==> config.mk <==
export PLATFORM = ihp-sg13g2
export DESIGN_NAME = terminal_inject_arbiter_flat
export DESIGN_NICKNAME = d
export VERILOG_FILES = /design/src/rtl/terminal_inject_arbiter_pkg.sv /design/src/rtl/terminal_inject_arbiter_if.sv /design/src/rtl/terminal_inject_arbiter_rr_pick.sv /design/src/rtl/terminal_inject_arbiter.sv /design/src/flat_wrapper.sv
export SDC_FILE = /design/constraint.sdc
export NUM_CORES = 1
export LEC_CHECK = 0
export ABC_AREA = 1
export BUFFER_PORTS_ARGS = -buffer_cell sg13g2_buf_1
export CELL_PAD_IN_SITES_DETAIL_PLACEMENT = 2
export CELL_PAD_IN_SITES_GLOBAL_PLACEMENT = 2
export CORE_UTILIZATION = 31
export CTS_CLUSTER_SIZE = 7
export DETAILED_ROUTE_END_ITERATION = 10
export PLACE_DENSITY_LB_ADDON = 0.1
export SYNTH_ARGS = -nofsm -noshare
export SYNTH_HDL_FRONTEND = slang
export SYNTH_SLANG_ARGS = --single-unit
==> constraint.sdc <==
create_clock -name clk_i -period 2.7 [get_ports clk_i]
set_input_delay 0.405 -clock clk_i [delete_from_list [all_inputs] [get_ports clk_i]]
set_output_delay 0.405 -clock clk_i [all_outputs]
set_load 0.01 [all_outputs]
==> src/rtl/terminal_inject_arbiter_pkg.sv <==
// Shared types and helpers for the terminal injection arbiter and its checkers.
package inject_arb_pkg;

    // Output register occupancy: EMPTY holds nothing, FULL holds one packet.
    typedef enum logic {
        ST_EMPTY = 1'b0,
        ST_FULL  = 1'b1
    } state_e;

    // Default packet width matching the mesh pckg_sz; the top re-declares its
    // own packet type from its PAKG_SIZE parameter.
    localparam int PKT_W_DEF = 32;
    typedef logic [PKT_W_DEF-1:0] pkt_t;

    // Round-robin successor: the source after ptr, wrapping at num_req.
    function automatic int unsigned rr_next(input int unsigned ptr, input int unsigned num_req);
        return (ptr + 1 >= num_req) ? 0 : ptr + 1;
    endfunction

endpackage

==> src/rtl/terminal_inject_arbiter_if.sv <==
// Bundle of the source-FIFO side, mesh-terminal side and status signals.
//
// Handshake: a source offers a packet by holding req_pndng_i[k]=1 with its head
// on slice k of req_data_i; the arbiter takes it in any cycle it drives
// req_pop_o[k]=1 (only ever while req_pndng_i[k]=1). Toward the mesh,
// term_pndng_o=1 means term_data_o is valid and is held unchanged until the
// mesh pulses term_pop_i, which consumes it at that clock edge.
interface terminal_inject_arbiter_if #(
    parameter int NUM_REQ   = 4,
    parameter int PAKG_SIZE = 32,
    parameter int CNT_W     = 16
);
    localparam int IDX_W = $clog2(NUM_REQ);

    logic [NUM_REQ-1:0]           req_pndng_i;
    logic [NUM_REQ*PAKG_SIZE-1:0] req_data_i;
    logic [NUM_REQ-1:0]           req_pop_o;
    logic                         term_pndng_o;
    logic [PAKG_SIZE-1:0]         term_data_o;
    logic                         term_pop_i;
    logic [IDX_W-1:0]             grant_id_o;
    logic [NUM_REQ*CNT_W-1:0]     served_cnt_o;
    logic                         err_o;
    inject_arb_pkg::state_e       state_o;      // debug view of the occupancy FSM

    // Arbiter side.
    modport slave (
        input  req_pndng_i, req_data_i, term_pop_i,
        output req_pop_o, term_pndng_o, term_data_o, grant_id_o,
               served_cnt_o, err_o, state_o
    );

    // Environment side (sources, mesh, checkers).
    modport master (
        output req_pndng_i, req_data_i, term_pop_i,
        input  req_pop_o, term_pndng_o, term_data_o, grant_id_o,
               served_cnt_o, err_o, state_o
    );

endinterface

==> src/rtl/terminal_inject_arbiter_rr_pick.sv <==
// Combinational cyclic priority picker: first asserted request at or after ptr.
module rr_pick #(
    parameter int NUM_REQ = 4,
    localparam int IDX_W  = $clog2(NUM_REQ)
) (
    input  logic [NUM_REQ-1:0] req,
    input  logic [IDX_W-1:0]   ptr,
    output logic [NUM_REQ-1:0] gnt_onehot,
    output logic [IDX_W-1:0]   gnt_idx,
    output logic               any
);

    logic [IDX_W-1:0] idx;

    // Walk the sources starting at ptr and take the first pending one.
    always_comb begin
        gnt_onehot = '0;
        gnt_idx    = '0;
        any        = 1'b0;
        idx        = '0;
        for (int i = 0; i < NUM_REQ; i++) begin
            idx = IDX_W'((int'(ptr) + i) % NUM_REQ);
            if (!any && req[idx]) begin
                any             = 1'b1;
                gnt_idx         = idx;
                gnt_onehot[idx] = 1'b1;
            end
        end
    end

endmodule

==> src/rtl/terminal_inject_arbiter.sv <==
// Round-robin injection arbiter feeding one mesh terminal input port from
// NUM_REQ source FIFOs through a single output register.
module terminal_inject_arbiter
    import inject_arb_pkg::*;
#(
    parameter int NUM_REQ   = 4,
    parameter int PAKG_SIZE = 32,
    parameter int CNT_W     = 16
) (
    input  logic                      clk_i,
    input  logic                      rst_i,
    terminal_inject_arbiter_if.slave  arb_io
);

    localparam int IDX_W = $clog2(NUM_REQ);
    typedef logic [PAKG_SIZE-1:0] term_pkt_t;

    state_e           state_q;
    term_pkt_t        data_q;
    logic [IDX_W-1:0] gid_q;
    logic [IDX_W-1:0] ptr_q;
    logic [CNT_W-1:0] cnt_q [NUM_REQ];
    logic             err_q;

    logic [NUM_REQ-1:0] pick_onehot;
    logic [IDX_W-1:0]   pick_idx;
    logic               pick_any;
    logic               load;

    rr_pick #(.NUM_REQ(NUM_REQ)) u_pick (
        .req        (arb_io.req_pndng_i),
        .ptr        (ptr_q),
        .gnt_onehot (pick_onehot),
        .gnt_idx    (pick_idx),
        .any        (pick_any)
    );

    // Refill when the register is free or being drained this cycle; reset wins.
    always_comb begin
        load = ((state_q == ST_EMPTY) || arb_io.term_pop_i) && pick_any && !rst_i;
        arb_io.req_pop_o = load ? pick_onehot : '0;
    end

    // Output register, round-robin pointer, served counters and sticky error.
    always_ff @(posedge clk_i) begin
        if (rst_i) begin
            state_q <= ST_EMPTY;
            data_q  <= '0;
            gid_q   <= '0;
            ptr_q   <= '0;
            err_q   <= 1'b0;
            for (int k = 0; k < NUM_REQ; k++) cnt_q[k] <= '0;
        end else begin
            if (load) begin
                state_q         <= ST_FULL;
                data_q          <= arb_io.req_data_i[int'(pick_idx)*PAKG_SIZE +: PAKG_SIZE];
                gid_q           <= pick_idx;
                ptr_q           <= IDX_W'(rr_next(int'(pick_idx), NUM_REQ));
                cnt_q[pick_idx] <= cnt_q[pick_idx] + 1'b1;
            end else if (state_q == ST_FULL && arb_io.term_pop_i) begin
                state_q <= ST_EMPTY;
            end
            // A pop with nothing offered is a mesh protocol violation.
            if (state_q == ST_EMPTY && arb_io.term_pop_i) err_q <= 1'b1;
        end
    end

    // Drive registered outputs and flatten the counter array.
    always_comb begin
        arb_io.term_pndng_o = (state_q == ST_FULL);
        arb_io.term_data_o  = data_q;
        arb_io.grant_id_o   = gid_q;
        arb_io.err_o        = err_q;
        arb_io.state_o      = state_q;
        arb_io.served_cnt_o = '0;
        for (int k = 0; k < NUM_REQ; k++) arb_io.served_cnt_o[k*CNT_W +: CNT_W] = cnt_q[k];
    end

endmodule

==> src/flat_wrapper.sv <==
// flat-port wrapper written by rule: the top's interface ports become plain ports
module terminal_inject_arbiter_flat import inject_arb_pkg::*;
#(
    parameter int NUM_REQ   = 4,
    parameter int PAKG_SIZE = 32,
    parameter int CNT_W     = 16
)
  (clk_i, rst_i, arb_io_req_pndng_i, arb_io_req_data_i, arb_io_term_pop_i, arb_io_req_pop_o, arb_io_term_pndng_o, arb_io_term_data_o, arb_io_grant_id_o, arb_io_served_cnt_o, arb_io_err_o, arb_io_state_o);
  terminal_inject_arbiter_if #(.NUM_REQ(NUM_REQ), .PAKG_SIZE(PAKG_SIZE), .CNT_W(CNT_W)) arb_io_i ();
  input  logic clk_i;
  input  logic rst_i;
  input wire logic [$bits(arb_io_i.req_pndng_i)-1:0] arb_io_req_pndng_i;
  input wire logic [$bits(arb_io_i.req_data_i)-1:0] arb_io_req_data_i;
  input wire logic [$bits(arb_io_i.term_pop_i)-1:0] arb_io_term_pop_i;
  output wire logic [$bits(arb_io_i.req_pop_o)-1:0] arb_io_req_pop_o;
  output wire logic [$bits(arb_io_i.term_pndng_o)-1:0] arb_io_term_pndng_o;
  output wire logic [$bits(arb_io_i.term_data_o)-1:0] arb_io_term_data_o;
  output wire logic [$bits(arb_io_i.grant_id_o)-1:0] arb_io_grant_id_o;
  output wire logic [$bits(arb_io_i.served_cnt_o)-1:0] arb_io_served_cnt_o;
  output wire logic [$bits(arb_io_i.err_o)-1:0] arb_io_err_o;
  output wire logic [$bits(arb_io_i.state_o)-1:0] arb_io_state_o;
  assign arb_io_i.req_pndng_i = arb_io_req_pndng_i;
  assign arb_io_i.req_data_i = arb_io_req_data_i;
  assign arb_io_i.term_pop_i = arb_io_term_pop_i;
  assign arb_io_req_pop_o = arb_io_i.req_pop_o;
  assign arb_io_term_pndng_o = arb_io_i.term_pndng_o;
  assign arb_io_term_data_o = arb_io_i.term_data_o;
  assign arb_io_grant_id_o = arb_io_i.grant_id_o;
  assign arb_io_served_cnt_o = arb_io_i.served_cnt_o;
  assign arb_io_err_o = arb_io_i.err_o;
  assign arb_io_state_o = arb_io_i.state_o;
  terminal_inject_arbiter #(.NUM_REQ(NUM_REQ), .PAKG_SIZE(PAKG_SIZE), .CNT_W(CNT_W)) u_core (.clk_i(clk_i), .rst_i(rst_i), .arb_io(arb_io_i));
endmodule
==> impl_metrics.py, run 1 <==
metrics = {
    "die": {
        "tap-cell-count": 0,
        "core.rowCount": 49,
        "horizontal_die_dimension_um": 223,
        "die_y_extent_um": 223,
        "floorplan_core_area_sq_mm": 0.0348,
        "design.portCount": 240,
        "dieArea_sq_mm": 0.0498,
        "floorplan.initialDensity_pct": 31.6,
    },
    "logic_synthesis": {
        "syn-instance-count": 769,
        "synth_seq_area_share_pct": 45.6,
        "avg_cell_area_syn_sq_um": 14.3,
        "post_synth_num_cell_types": 31,
        "yosysWarningCount": 1,
        "post-synth-top-area-fraction_pct": 45.6,
        "synth_seq_cells": 102,
        "netlist_top_cells_count": "sg13g2_nand2_1 (128), sg13g2_a21oi_1 (108), sg13g2_dfrbpq_1 (102)",
        "postSynth.topFlopCell": "sg13g2_dfrbpq_1",
        "post_synth_main_area_contributors": "sg13g2_dfrbpq_1 (46%), sg13g2_a21oi_1 (8.9%), sg13g2_nand2_1 (8.5%), sg13g2_o21ai_1 (7.7%), sg13g2_nand3_1 (3.7%)",
        "synthMostInstantiatedCell": "sg13g2_nand2_1",
        "post-synth-top-area-cell": "sg13g2_dfrbpq_1",
        "post_synth_instance_area_sq_mm": 0.0110,
    },
    "route": {
        "drt-initial-drc-count": 313,
        "route.vias.total": 6473,
        "total_wire_length_um": 35900,
        "drt-wirelength-per-cell_um": 29.8,
        "dr.pass1.iters": 4,
        "post_drt_via_cell_ratio": 5.37,
        "drtAntennaViolNets": 0,
        "detail_route.drc_violations": 0,
    },
    "timing": {
        "min_clock_period_post_route_ps": 2700,
        "finalHoldViolations": 0,
        "fin_hold_ws_ps": 290,
        "worst_slew_margin_rel_pct": 84.7,
        "post-route-period-util_pct": 100,
        "pins_over_their_fanout_limit": 1,
        "fmax_mhz": 370,
        "setup_viol_count_final": 2,
        "setup_ws_ps": -4.54,
        "final.setup_skew_ps": 9.21,
        "rsz_0062_raised_after_global_routing": "yes",
        "timing.final.max_slew_violations": 0,
        "tightest_slew_ps": 383,
    },
    "cells_and_area": {
        "ratio_of_cells_with_drive_above_1_in_the_final_layout_pct": 6.64,
        "multi_input_comb_area_sq_mm": 0.00516,
        "layout.cells.non_filler": 1205,
        "nNetsFinal": 1332,
        "inserted_diodes": 0,
        "fillerInstances": 2509,
        "sequential_cell_area_sq_mm": 0.00500,
        "area_growth_syn_to_layout_pct": 34.3,
    },
    "critical_path": {
        "worst-endpoint-arrival_ps": 2890,
        "max_stage_delay_ps": 240,
        "crit_chain": "buf_1, nand2_1, nand2_1, nand2_1, nand3_1, nor3_2, nor2_2, nand2_2, buf_1, inv_4, nand2b_1, nand3_1, nand2_2, nand4_1, buf_2, nor3_2, nand4_1, nor3_2, nand2_2, nor2_2, nand3_1, nand3_1, nand2_1",
        "path_depth": 23,
        "crit_family": "simple AND/OR/NAND/NOR gates",
        "endpoint_kind": "register",
        "required_ps": 2880,
        "start_kind": "register",
        "crit_path_top_delay_cell": "sg13g2_dfrbpq_2",
        "critical_path_class": "reg2reg",
        "worst_r2r_path_depth": 23,
        "critical_path_peak_fanout": 8,
        "rrSetupSlack_ps": -5,
        "path_buf_inv": 4,
    },
    "placement": {
        "dp_cells": 1161,
        "dp_hpwl_um": 29600,
        "place_congestion": 0.578,
        "pre_cts_slack_ps": -128,
        "port_buffers": 239,
    },
    "global_route": {
        "grt.overflow.total": 0,
        "global_route.usage.total_pct": 9.59,
        "antenna_found_initial": 0,
        "grt_pass1_vias": 7099,
        "grt_max_degree": 17,
        "grt_first_pass_wirelength_um": 53500,
    },
    "outcome": {
        "result_of_the_run": "finished with violations",
        "failed_checks": "max-fanout violations, negative setup slack",
    },
    "clocking": {
        "cts_tree": "built",
        "ctsRootBufferMaster": "sg13g2_buf_8",
        "number_of_clock_sinks": 102,
        "tritoncts.num_buffers": 17,
        "max-clock-path-buffers": 2,
        "cts-htree-levels": 4,
        "clk_pin_slew_worst_paths_ps": 30,
        "clk-insertion-delay-late_ps": 310,
        "hold_buffers": 0,
    },
    "flow_run": {
        "drv_cap": 0,
    },
    "power": {
        "cellPowerDensity_mw_per_mm2": 601,
        "leak_pwr_nw": 1270,
        "irDropWorstVdd_mv": 11.1,
    },
    "min_path": {
        "hold_depth": 3,
        "hold_path_class": "in2reg",
    },
}
==> layout by cell type (no fill, tap or decap), types with 8 or more instances in the layout <==
master,count
sg13g2_a21o_1,11
sg13g2_a21oi_1,106
sg13g2_a221oi_1,16
sg13g2_buf_1,345
sg13g2_buf_16,16
sg13g2_buf_2,15
sg13g2_dfrbpq_1,100
sg13g2_inv_1,61
sg13g2_mux2_1,18
sg13g2_nand2_1,123
sg13g2_nand2_2,19
sg13g2_nand2b_1,25
sg13g2_nand3_1,45
sg13g2_nor2_1,44
sg13g2_nor2_2,8
sg13g2_nor2b_1,16
sg13g2_o21ai_1,93
sg13g2_tiehi,102
==> metal layers <==
| metal | wire, um | GRT usage (%) | vias to the layer above |
|---|---|---|---|
| Metal5 | 0 | 0 | - |
| Metal3 | 15200 | 14.5 | 79 |
| Metal2 | 20000 | 24.8 | 2958 |
| Metal1 | - | - | 3436 |
| Metal4 | 679 | 0.106 | 0 |
==> worst register-to-register path: stages, from the launching register on <==
cell and delay, ps:
sg13g2_dfrbpq_2 240, sg13g2_buf_1 100, sg13g2_nand2_1 40, sg13g2_nand2_1 60, sg13g2_nand2_1 70, sg13g2_nand3_1 160, sg13g2_nor3_2 130, sg13g2_nor2_2 70
sg13g2_nand2_2 80, sg13g2_buf_1 120, sg13g2_inv_4 60, sg13g2_nand2b_1 50, sg13g2_nand3_1 120, sg13g2_nand2_2 60, sg13g2_nand4_1 110, sg13g2_buf_2 120
sg13g2_nor3_2 130, sg13g2_nand4_1 180, sg13g2_nor3_2 190, sg13g2_nand2_2 100, sg13g2_nor2_2 90, sg13g2_nand3_1 180, sg13g2_nand3_1 90, sg13g2_nand2_1 50
==> metrics by stage <==
step	setup TNS [ps]	instance area (sq um)	total power [mW]	utilization, %
3_3_place_gp	-169	13700	7.23	39.4
4_1_cts	0	14500	8.78	41.8
5_1_grt	-3530	14700	9.53	42.4
3_5_place_dp	-2290	13700	7.33	39.4
6_report	-4.60	14700	8.85	42.4
2_1_floorplan	0	11700	5.79	-
==> what timing repair did <==
item / CTS / global route
pin swaps: 1 / 22
resized for setup: 1 / 27
gates cloned: 0 / 0
setup buffers: 3 / 16
endpoints found under the setup margin: 25 / 40
==> path summary, 6_finish.rpt <==
kind / start / endpoint
max: u_core.ptr_q[0]$_SDFFE_PP0P_ / u_core.cnt_q[3][15]$_DFFE_PP_
min: arb_io_req_data_i[44] / u_core.arb_io.term_data_o[12]$_SDFFE_PP0P_
max reg2reg: u_core.ptr_q[0]$_SDFFE_PP0P_ / u_core.cnt_q[3][15]$_DFFE_PP_
min reg2reg: u_core.arb_io.grant_id_o[0]$_SDFFE_PP0P_ / u_core.arb_io.grant_id_o[0]$_SDFFE_PP0P_
==> layout make-up <==
class / instances / area share [%]
multi-input cells: 555 / 35.0
flip-flops and latches: 102 / 33.9
repair buffers: 363 / 18.4
clock buffers: 17 / 5.08
tie cells: 102 / 5.02
inverters: 56 / 2.18
clock inverters: 10 / 0.369
==> power by group <==
part / switching (mW) / total, mW / internal [mW]
Sequential: 0.256 / 3.09 / 2.83
Clock: 0.489 / 1.39 / 0.899
Combinational: 2.79 / 4.37 / 1.58
==> state kept, by name, summed over array words and instances (netlist names) <==
name and flops:
u_core.arb_io.term_data_o 32, u_core.arb_io.err_o 1, u_core.cnt_q 64, u_core.arb_io.state_o 1
u_core.ptr_q 2, u_core.arb_io.grant_id_o 2
==> cells by family after synthesis <==
| family | Yosys count | share of synthesized area [%] |
|---|---|---|
| xor gates and xnor gates | 1 | 0.132 |
| muxes | 18 | 2.98 |
| AOI/OAI and AO/OA | 236 | 20.9 |
| other | 1 | 0.0662 |
| buffers and inverters | 111 | 7.91 |
| and+or+nand+nor | 300 | 22.5 |
| DFF | 102 | 45.6 |
Note: power is estimated with default switching activity, not from simulation.
==> inputs of run 2 (changes only) <==
--- a/config.mk
+++ b/config.mk
@@ -9,7 +9,8 @@
 export BUFFER_PORTS_ARGS = -buffer_cell sg13g2_buf_1
 export CELL_PAD_IN_SITES_DETAIL_PLACEMENT = 2
 export CELL_PAD_IN_SITES_GLOBAL_PLACEMENT = 2
-export CORE_UTILIZATION = 31
+export CORE_ASPECT_RATIO = 1.4
+export CORE_UTILIZATION = 30
 export CTS_CLUSTER_SIZE = 7
 export DETAILED_ROUTE_END_ITERATION = 10
 export PLACE_DENSITY_LB_ADDON = 0.1
==> impl_metrics.py, run 2 (synthesis gave the netlist of run 1 again) <==
metrics = {
    "outcome": {
        "result_of_the_run": "finished with violations",
        "failed_checks": "max-fanout violations, negative setup slack",
    },
    "die": {
        "core.rowCount": 59,
        "die_y_extent_um": 261,
        "floorplan_core_area_sq_mm": 0.0360,
        "tap-cell-count": 0,
        "design.portCount": 240,
        "dieArea_sq_mm": 0.0514,
        "floorplan.initialDensity_pct": 30.5,
        "horizontal_die_dimension_um": 197,
    },
    "critical_path": {
        "required_ps": 2860,
        "worstReg2RegStart": "u_core.ptr_q[0]$_SDFFE_PP0P_",
        "endpoint_kind": "register",
        "critical_path_peak_fanout": 8,
        "worst_r2r_path_depth": 27,
        "rrSetupSlack_ps": -20,
        "start_kind": "register",
        "reg2reg_to": "u_core.cnt_q[0][4]$_SDFFCE_PN0P_",
        "critical_path_class": "reg2reg",
        "worst-endpoint-arrival_ps": 2870,
    },
    "timing": {
        "worst_slew_margin_rel_pct": 83.9,
        "fin_hold_ws_ps": 286,
        "finalHoldViolations": 0,
        "min_clock_period_post_route_ps": 2720,
        "setup_ws_ps": -16.9,
        "fmax_mhz": 368,
        "pins_over_their_fanout_limit": 1,
        "final.setup_skew_ps": 4.48,
        "post-route-period-util_pct": 101,
        "tightest_slew_ps": 403,
        "rsz_0062_raised_after_global_routing": "yes",
        "tns_ps": -16.9,
        "timing.final.max_slew_violations": 0,
        "setup_viol_count_final": 1,
    },
    "power": {
        "cellInternalPower_mw": 5.40,
        "clock_power_share_pct": 15.4,
        "sw_share_pct": 39.7,
        "seq_power_share_pct": 34.5,
        "logic_gate_share_of_total_power_pct": 50.1,
        "irDropWorstVdd_mv": 8.10,
        "leak_pwr_nw": 1330,
        "p_switching_mw": 3.56,
        "cellPowerDensity_mw_per_mm2": 602,
    },
    "global_route": {
        "grt_max_degree": 17,
        "grt_first_pass_wirelength_um": 52400,
        "global_route.usage.total_pct": 9.09,
        "grt.overflow.total": 0,
        "grt_pass1_vias": 6937,
        "antenna_found_initial": 0,
    },
    "route": {
        "route.vias.total": 6472,
        "drtAntennaViolNets": 0,
        "detail_route.drc_violations": 0,
        "drt-wirelength-per-cell_um": 29.5,
        "post_drt_via_cell_ratio": 5.32,
        "dr.pass1.iters": 4,
        "total_wire_length_um": 35900,
        "drt-initial-drc-count": 277,
    },
    "cells_and_area": {
        "number_of_flip_flops_in_the_largest_register": 64,
        "inserted_diodes": 0,
        "nNetsFinal": 1344,
        "layout.cells.most_common_list": "sg13g2_buf_1 (353), sg13g2_nand2_1 (113), sg13g2_a21oi_1 (107), sg13g2_tiehi (102), sg13g2_dfrbpq_1 (100)",
        "area_growth_syn_to_layout_pct": 35.6,
        "largest-register": "u_core.cnt_q",
        "ratio_of_cells_with_drive_above_1_in_the_final_layout_pct": 7.56,
        "mostFrequentLayoutCell": "sg13g2_buf_1",
        "fin_util_pct": 41.4,
        "design_area_sq_mm": 0.0149,
    },
    "clocking": {
        "clk_pin_slew_worst_paths_ps": 30,
        "cts_tree": "built",
        "tritoncts.num_buffers": 17,
        "max-clock-path-buffers": 2,
        "cts-htree-levels": 4,
        "hold_buffers": 0,
        "number_of_clock_sinks": 102,
        "ctsRootBufferMaster": "sg13g2_buf_8",
        "clk-insertion-delay-late_ps": 300,
    },
    "min_path": {
        "hold_depth": 3,
        "hold_path_class": "in2reg",
        "worst_hold_startpoint": "arb_io_req_data_i[61]",
        "worstHoldEndpoint": "u_core.arb_io.term_data_o[29]$_SDFFE_PP0P_",
    },
    "placement": {
        "dp_hpwl_um": 29300,
        "place_congestion": 0.535,
        "placedInstanceArea_sq_mm": 0.0137,
        "port_buffers": 239,
    },
    "flow_run": {
        "drv_cap": 0,
    },
}
## run 2: cell types whose count changed in the layout (fill, tap and decap cells not counted), moves of 2 or more
| cell | delta |
|---|---|
| sg13g2_buf_1 | +8 |
| sg13g2_buf_4 | +4 |
| sg13g2_nand2_1 | -10 |
| sg13g2_nand2_2 | +10 |
| sg13g2_nand2b_1 | +2 |
| sg13g2_nand2b_2 | -2 |
## run 2: per-layer routing
metal	global-route usage, %	routed length [um]	share of wire (%)
Metal3	14.6	16100	45
Metal4	0.154	419	1.2
Metal2	22.4	19300	54
Metal5	0	0	0
## run 2: per-stage QoR
step | worst slack [ps] | power, mW | cells
2_1_floorplan | 224 | 5.79 | 870
3_3_place_gp | -43.2 | 7.29 | 1160
3_5_place_dp | -101 | 7.38 | 1160
4_1_cts | 16.3 | 8.81 | 1189
5_1_grt | -293 | 9.68 | 1217
6_report | -16.9 | 8.95 | 1217
## run 2: area by class of cell
cell class,instances,area (sq um)
fillers,2594,21100
multi-input cells,555,5180
flip-flops and latches,102,5000
repair buffers,375,2830
clock buffers,17,749
tie cells,102,740
inverters,56,321
clock inverters,10,54.4
## run 2: critical path, cell delays in order, from the launching register on
cell and delay, ps:
sg13g2_dfrbpq_2 230, sg13g2_buf_2 100, sg13g2_o21ai_1 140, sg13g2_nand2_2 90
sg13g2_nand2_2 90, sg13g2_nor3_2 50, sg13g2_nor2_2 80, sg13g2_nand2_2 120
sg13g2_buf_8 120, sg13g2_o21ai_1 100, sg13g2_nand2_1 90, sg13g2_nand2_2 60
sg13g2_buf_1 80, sg13g2_buf_1 80, sg13g2_buf_1 70, sg13g2_buf_1 70
sg13g2_buf_1 60, sg13g2_buf_1 70, sg13g2_buf_1 70, sg13g2_buf_1 60
sg13g2_buf_1 60, sg13g2_buf_1 70, sg13g2_buf_1 70, sg13g2_buf_2 80
sg13g2_inv_2 30, sg13g2_nand2_1 30, sg13g2_nand3_1 220, sg13g2_o21ai_1 180
## run 2: what timing repair did
action,in CTS,in global routing
pin swaps,3,32
setup buffers,2,29
setup endpoints to repair,8,42
gates cloned,0,0
resized for setup,2,36
## run 2: worst max path at each step
stage,start,to,cells past startpoint
finish,u_core.ptr_q[0]$_SDFFE_PP0P_,u_core.cnt_q[0][4]$_SDFFCE_PN0P_,27
floorplan,arb_io_req_pndng_i[3],u_core.cnt_q[1][15]$_SDFFCE_PN0P_,20
global route,u_core.ptr_q[0]$_SDFFE_PP0P_,u_core.cnt_q[0][4]$_SDFFCE_PN0P_,27
detailed placement,arb_io_req_pndng_i[3],u_core.cnt_q[3][15]$_DFFE_PP_,22
CTS,u_core.ptr_q[0]$_SDFFE_PP0P_,u_core.cnt_q[0][11]$_SDFFCE_PN0P_,24
global placement,arb_io_req_pndng_i[3],u_core.cnt_q[0][15]$_SDFFCE_PN0P_,20
## run 2: power groups by stage
stage	clock [mW]	sequential (mW)	combinational (mW)
after floorplan	0	3.14	2.65
after global placement	0	3.10	4.19
after detailed placement	0	3.11	4.26
after CTS	1.42	3.10	4.29
after global routing	1.47	3.15	5.06
final	1.38	3.09	4.49
==> inputs of run 3 (changes only) <==
--- a/config.mk
+++ b/config.mk
@@ -6,6 +6,7 @@
 export NUM_CORES = 1
 export LEC_CHECK = 0
 export ABC_AREA = 1
+export ABC_CLOCK_PERIOD_IN_PS = 2700
 export BUFFER_PORTS_ARGS = -buffer_cell sg13g2_buf_1
 export CELL_PAD_IN_SITES_DETAIL_PLACEMENT = 2
 export CELL_PAD_IN_SITES_GLOBAL_PLACEMENT = 2
@@ -14,6 +15,7 @@
 export CTS_CLUSTER_SIZE = 7
 export DETAILED_ROUTE_END_ITERATION = 10
 export PLACE_DENSITY_LB_ADDON = 0.1
+export SETUP_SLACK_MARGIN = 0.02
 export SYNTH_ARGS = -nofsm -noshare
 export SYNTH_HDL_FRONTEND = slang
 export SYNTH_SLANG_ARGS = --single-unit
==> impl_metrics.py, run 3 (synthesis gave the netlist of run 1 again) <==
metrics = {
    "outcome": {
        "result_of_the_run": "finished with violations",
        "failed_checks": "max-fanout violations, negative setup slack",
    },
    "critical_path": {
        "worst-endpoint-arrival_ps": 2870,
        "crit_top_cell": "sg13g2_buf_1",
        "startpoint_of_the_worst_setup_timing_path": "u_core.ptr_q[0]$_SDFFE_PP0P_",
        "required_ps": 2850,
        "start_kind": "register",
        "path_buf_inv": 15,
        "crit_family": "buffers and inverters",
        "endpoint_kind": "register",
        "crit_path_top_delay_cell": "sg13g2_dfrbpq_2",
        "max_stage_delay_ps": 230,
        "critical_path_peak_fanout": 8,
        "worstReg2RegStart": "u_core.ptr_q[0]$_SDFFE_PP0P_",
        "critical_path_class": "reg2reg",
    },
    "placement": {
        "placedInstanceArea_sq_mm": 0.0137,
        "port_buffers": 239,
        "dp_cells": 1160,
        "dp_hpwl_um": 29300,
        "pre_cts_slack_ps": -101,
        "place_congestion": 0.535,
    },
    "timing": {
        "post-route-period-util_pct": 101,
        "finalHoldViolations": 0,
        "final.setup_skew_ps": 4.33,
        "setup_viol_count_final": 1,
        "setup_ws_ps": -20.1,
        "rsz_0062_raised_after_global_routing": "yes",
        "min_clock_period_post_route_ps": 2720,
        "pins_over_their_fanout_limit": 1,
        "timing.final.max_slew_violations": 0,
        "worst_slew_margin_rel_pct": 83.0,
        "tightest_slew_ps": 425,
        "fmax_mhz": 368,
        "fin_hold_ws_ps": 286,
    },
    "route": {
        "total_wire_length_um": 35900,
        "drt-initial-drc-count": 318,
        "drt-wirelength-per-cell_um": 29.5,
        "detail_route.wirelength.metal2_um": 19300,
        "dr.pass1.iters": 4,
        "wl_metal4_um": 423,
        "post_drt_via_cell_ratio": 5.30,
        "detail_route.drc_violations": 0,
        "drtAntennaViolNets": 0,
        "route.vias.total": 6464,
        "routed-wl-metal3_um": 16100,
    },
    "global_route": {
        "global_route.usage.total_pct": 9.09,
        "grt_pass1_vias": 6935,
        "grt_use_metal2_pct": 22.4,
        "antenna_found_initial": 0,
        "globalRoutemetal3Util_pct": 14.6,
        "grt.overflow.total": 0,
        "grt_first_pass_wirelength_um": 52300,
        "grt_busiest_layer": "Metal2",
        "use_metal4_pct": 0.154,
        "grt_max_degree": 17,
    },
    "die": {
        "floorplan_core_area_sq_mm": 0.0360,
        "design.portCount": 240,
        "core.rowCount": 59,
        "floorplan.initialDensity_pct": 30.5,
        "tap-cell-count": 0,
        "horizontal_die_dimension_um": 197,
        "die_y_extent_um": 261,
        "dieArea_sq_mm": 0.0514,
    },
    "clocking": {
        "clk_pin_slew_worst_paths_ps": 30,
        "cts_tree": "built",
        "cts-htree-levels": 4,
        "hold_buffers": 0,
        "tritoncts.num_buffers": 17,
        "ctsRootBufferMaster": "sg13g2_buf_8",
        "number_of_clock_sinks": 102,
        "max-clock-path-buffers": 2,
        "clk-insertion-delay-late_ps": 300,
    },
    "cells_and_area": {
        "layout.cells.most_common_list": "sg13g2_buf_1 (353), sg13g2_nand2_1 (111), sg13g2_a21oi_1 (107), sg13g2_tiehi (102), sg13g2_dfrbpq_1 (100)",
        "nNetsFinal": 1346,
        "ratio_of_cells_with_drive_above_1_in_the_final_layout_pct": 8.04,
        "multi_input_comb_area_sq_mm": 0.00520,
        "layout.cells.non_filler": 1219,
        "inserted_diodes": 0,
        "sequential_cell_area_sq_mm": 0.00500,
        "fillerInstances": 2596,
        "mostFrequentLayoutCell": "sg13g2_buf_1",
        "largest-register": "u_core.cnt_q",
        "number_of_flip_flops_in_the_largest_register": 64,
        "area_growth_syn_to_layout_pct": 35.9,
        "fin_util_pct": 41.5,
        "design_area_sq_mm": 0.0149,
    },
    "power": {
        "irDropWorstVdd_mv": 8.06,
        "leak_pwr_nw": 1330,
        "cellPowerDensity_mw_per_mm2": 602,
    },
    "flow_run": {
        "drv_cap": 0,
    },
    "min_path": {
        "worst_hold_startpoint": "arb_io_req_data_i[61]",
        "hold_path_class": "in2reg",
    },
}
[run 3: cell types whose count changed in the layout (fill, tap and decap cells not counted)]
cell             delta
sg13g2_nor2_2       +1
sg13g2_nand2_1      -2
sg13g2_nand2b_2     +1
sg13g2_nor2_1       -1
sg13g2_buf_2        +2
sg13g2_nand2_2      +2
sg13g2_nand2b_1     -1
[run 3: tightest hold or removal path: cells and delay by family]
kind	cells	cell delay, ps
buffers and inverters	1	50
AOI/OAI and AO/OA	1	60
and+or+nand+nor	1	30
[run 3: metrics by stage]
stage	power (mW)	setup TNS, ps
after global placement	7.29	-162
after CTS	8.81	0
after global routing	9.70	-4370
after floorplan	5.79	0
after detailed placement	7.38	-1030
final	8.98	-20.1
[run 3: worst paths after layout]
path,to,depth (start not counted),slack (ps)
worst max-delay path,u_core.cnt_q[0][4]$_SDFFCE_PN0P_,27,-20
worst min-delay path,u_core.arb_io.term_data_o[29]$_SDFFE_PP0P_,3,290
worst max register to register,u_core.cnt_q[0][4]$_SDFFCE_PN0P_,27,-20
worst min register to register,u_core.arb_io.err_o$_SDFFE_PP0P_,2,300
[run 3: timing repair]
| action | 4_1_cts | 5_1_grt |
|---|---|---|
| gates resized for setup | 3 | 41 |
| setup buffers | 2 | 30 |
| pin swaps | 4 | 33 |
| setup endpoints to repair | 16 | 42 |
[run 3: layout make-up]
type                    instances  share of cell area (%)
inverters                      56                    2.15
repair buffers                377                    19.1
tie cells                     102                    4.96
multi-input cells             555                    34.9
clock inverters                10                   0.365
flip-flops and latches        102                    33.5
clock buffers                  17                    5.03
[run 3: layer usage]
| layer | up-vias | share of wire [%] |
|---|---|---|
| Metal2 | 2949 | 54 |
| Metal3 | 45 | 45 |
| Metal1 | 3468 | - |
| Metal5 | - | 0.036 |
| Metal4 | 2 | 1.2 |
[run 3: power breakdown]
part / internal, mW / total, mW / switching [mW]
registers: 2.83 / 3.09 / 0.252
logic: 1.67 / 4.51 / 2.84
clock network: 0.899 / 1.38 / 0.481
total: 5.40 / 8.98 / 3.57
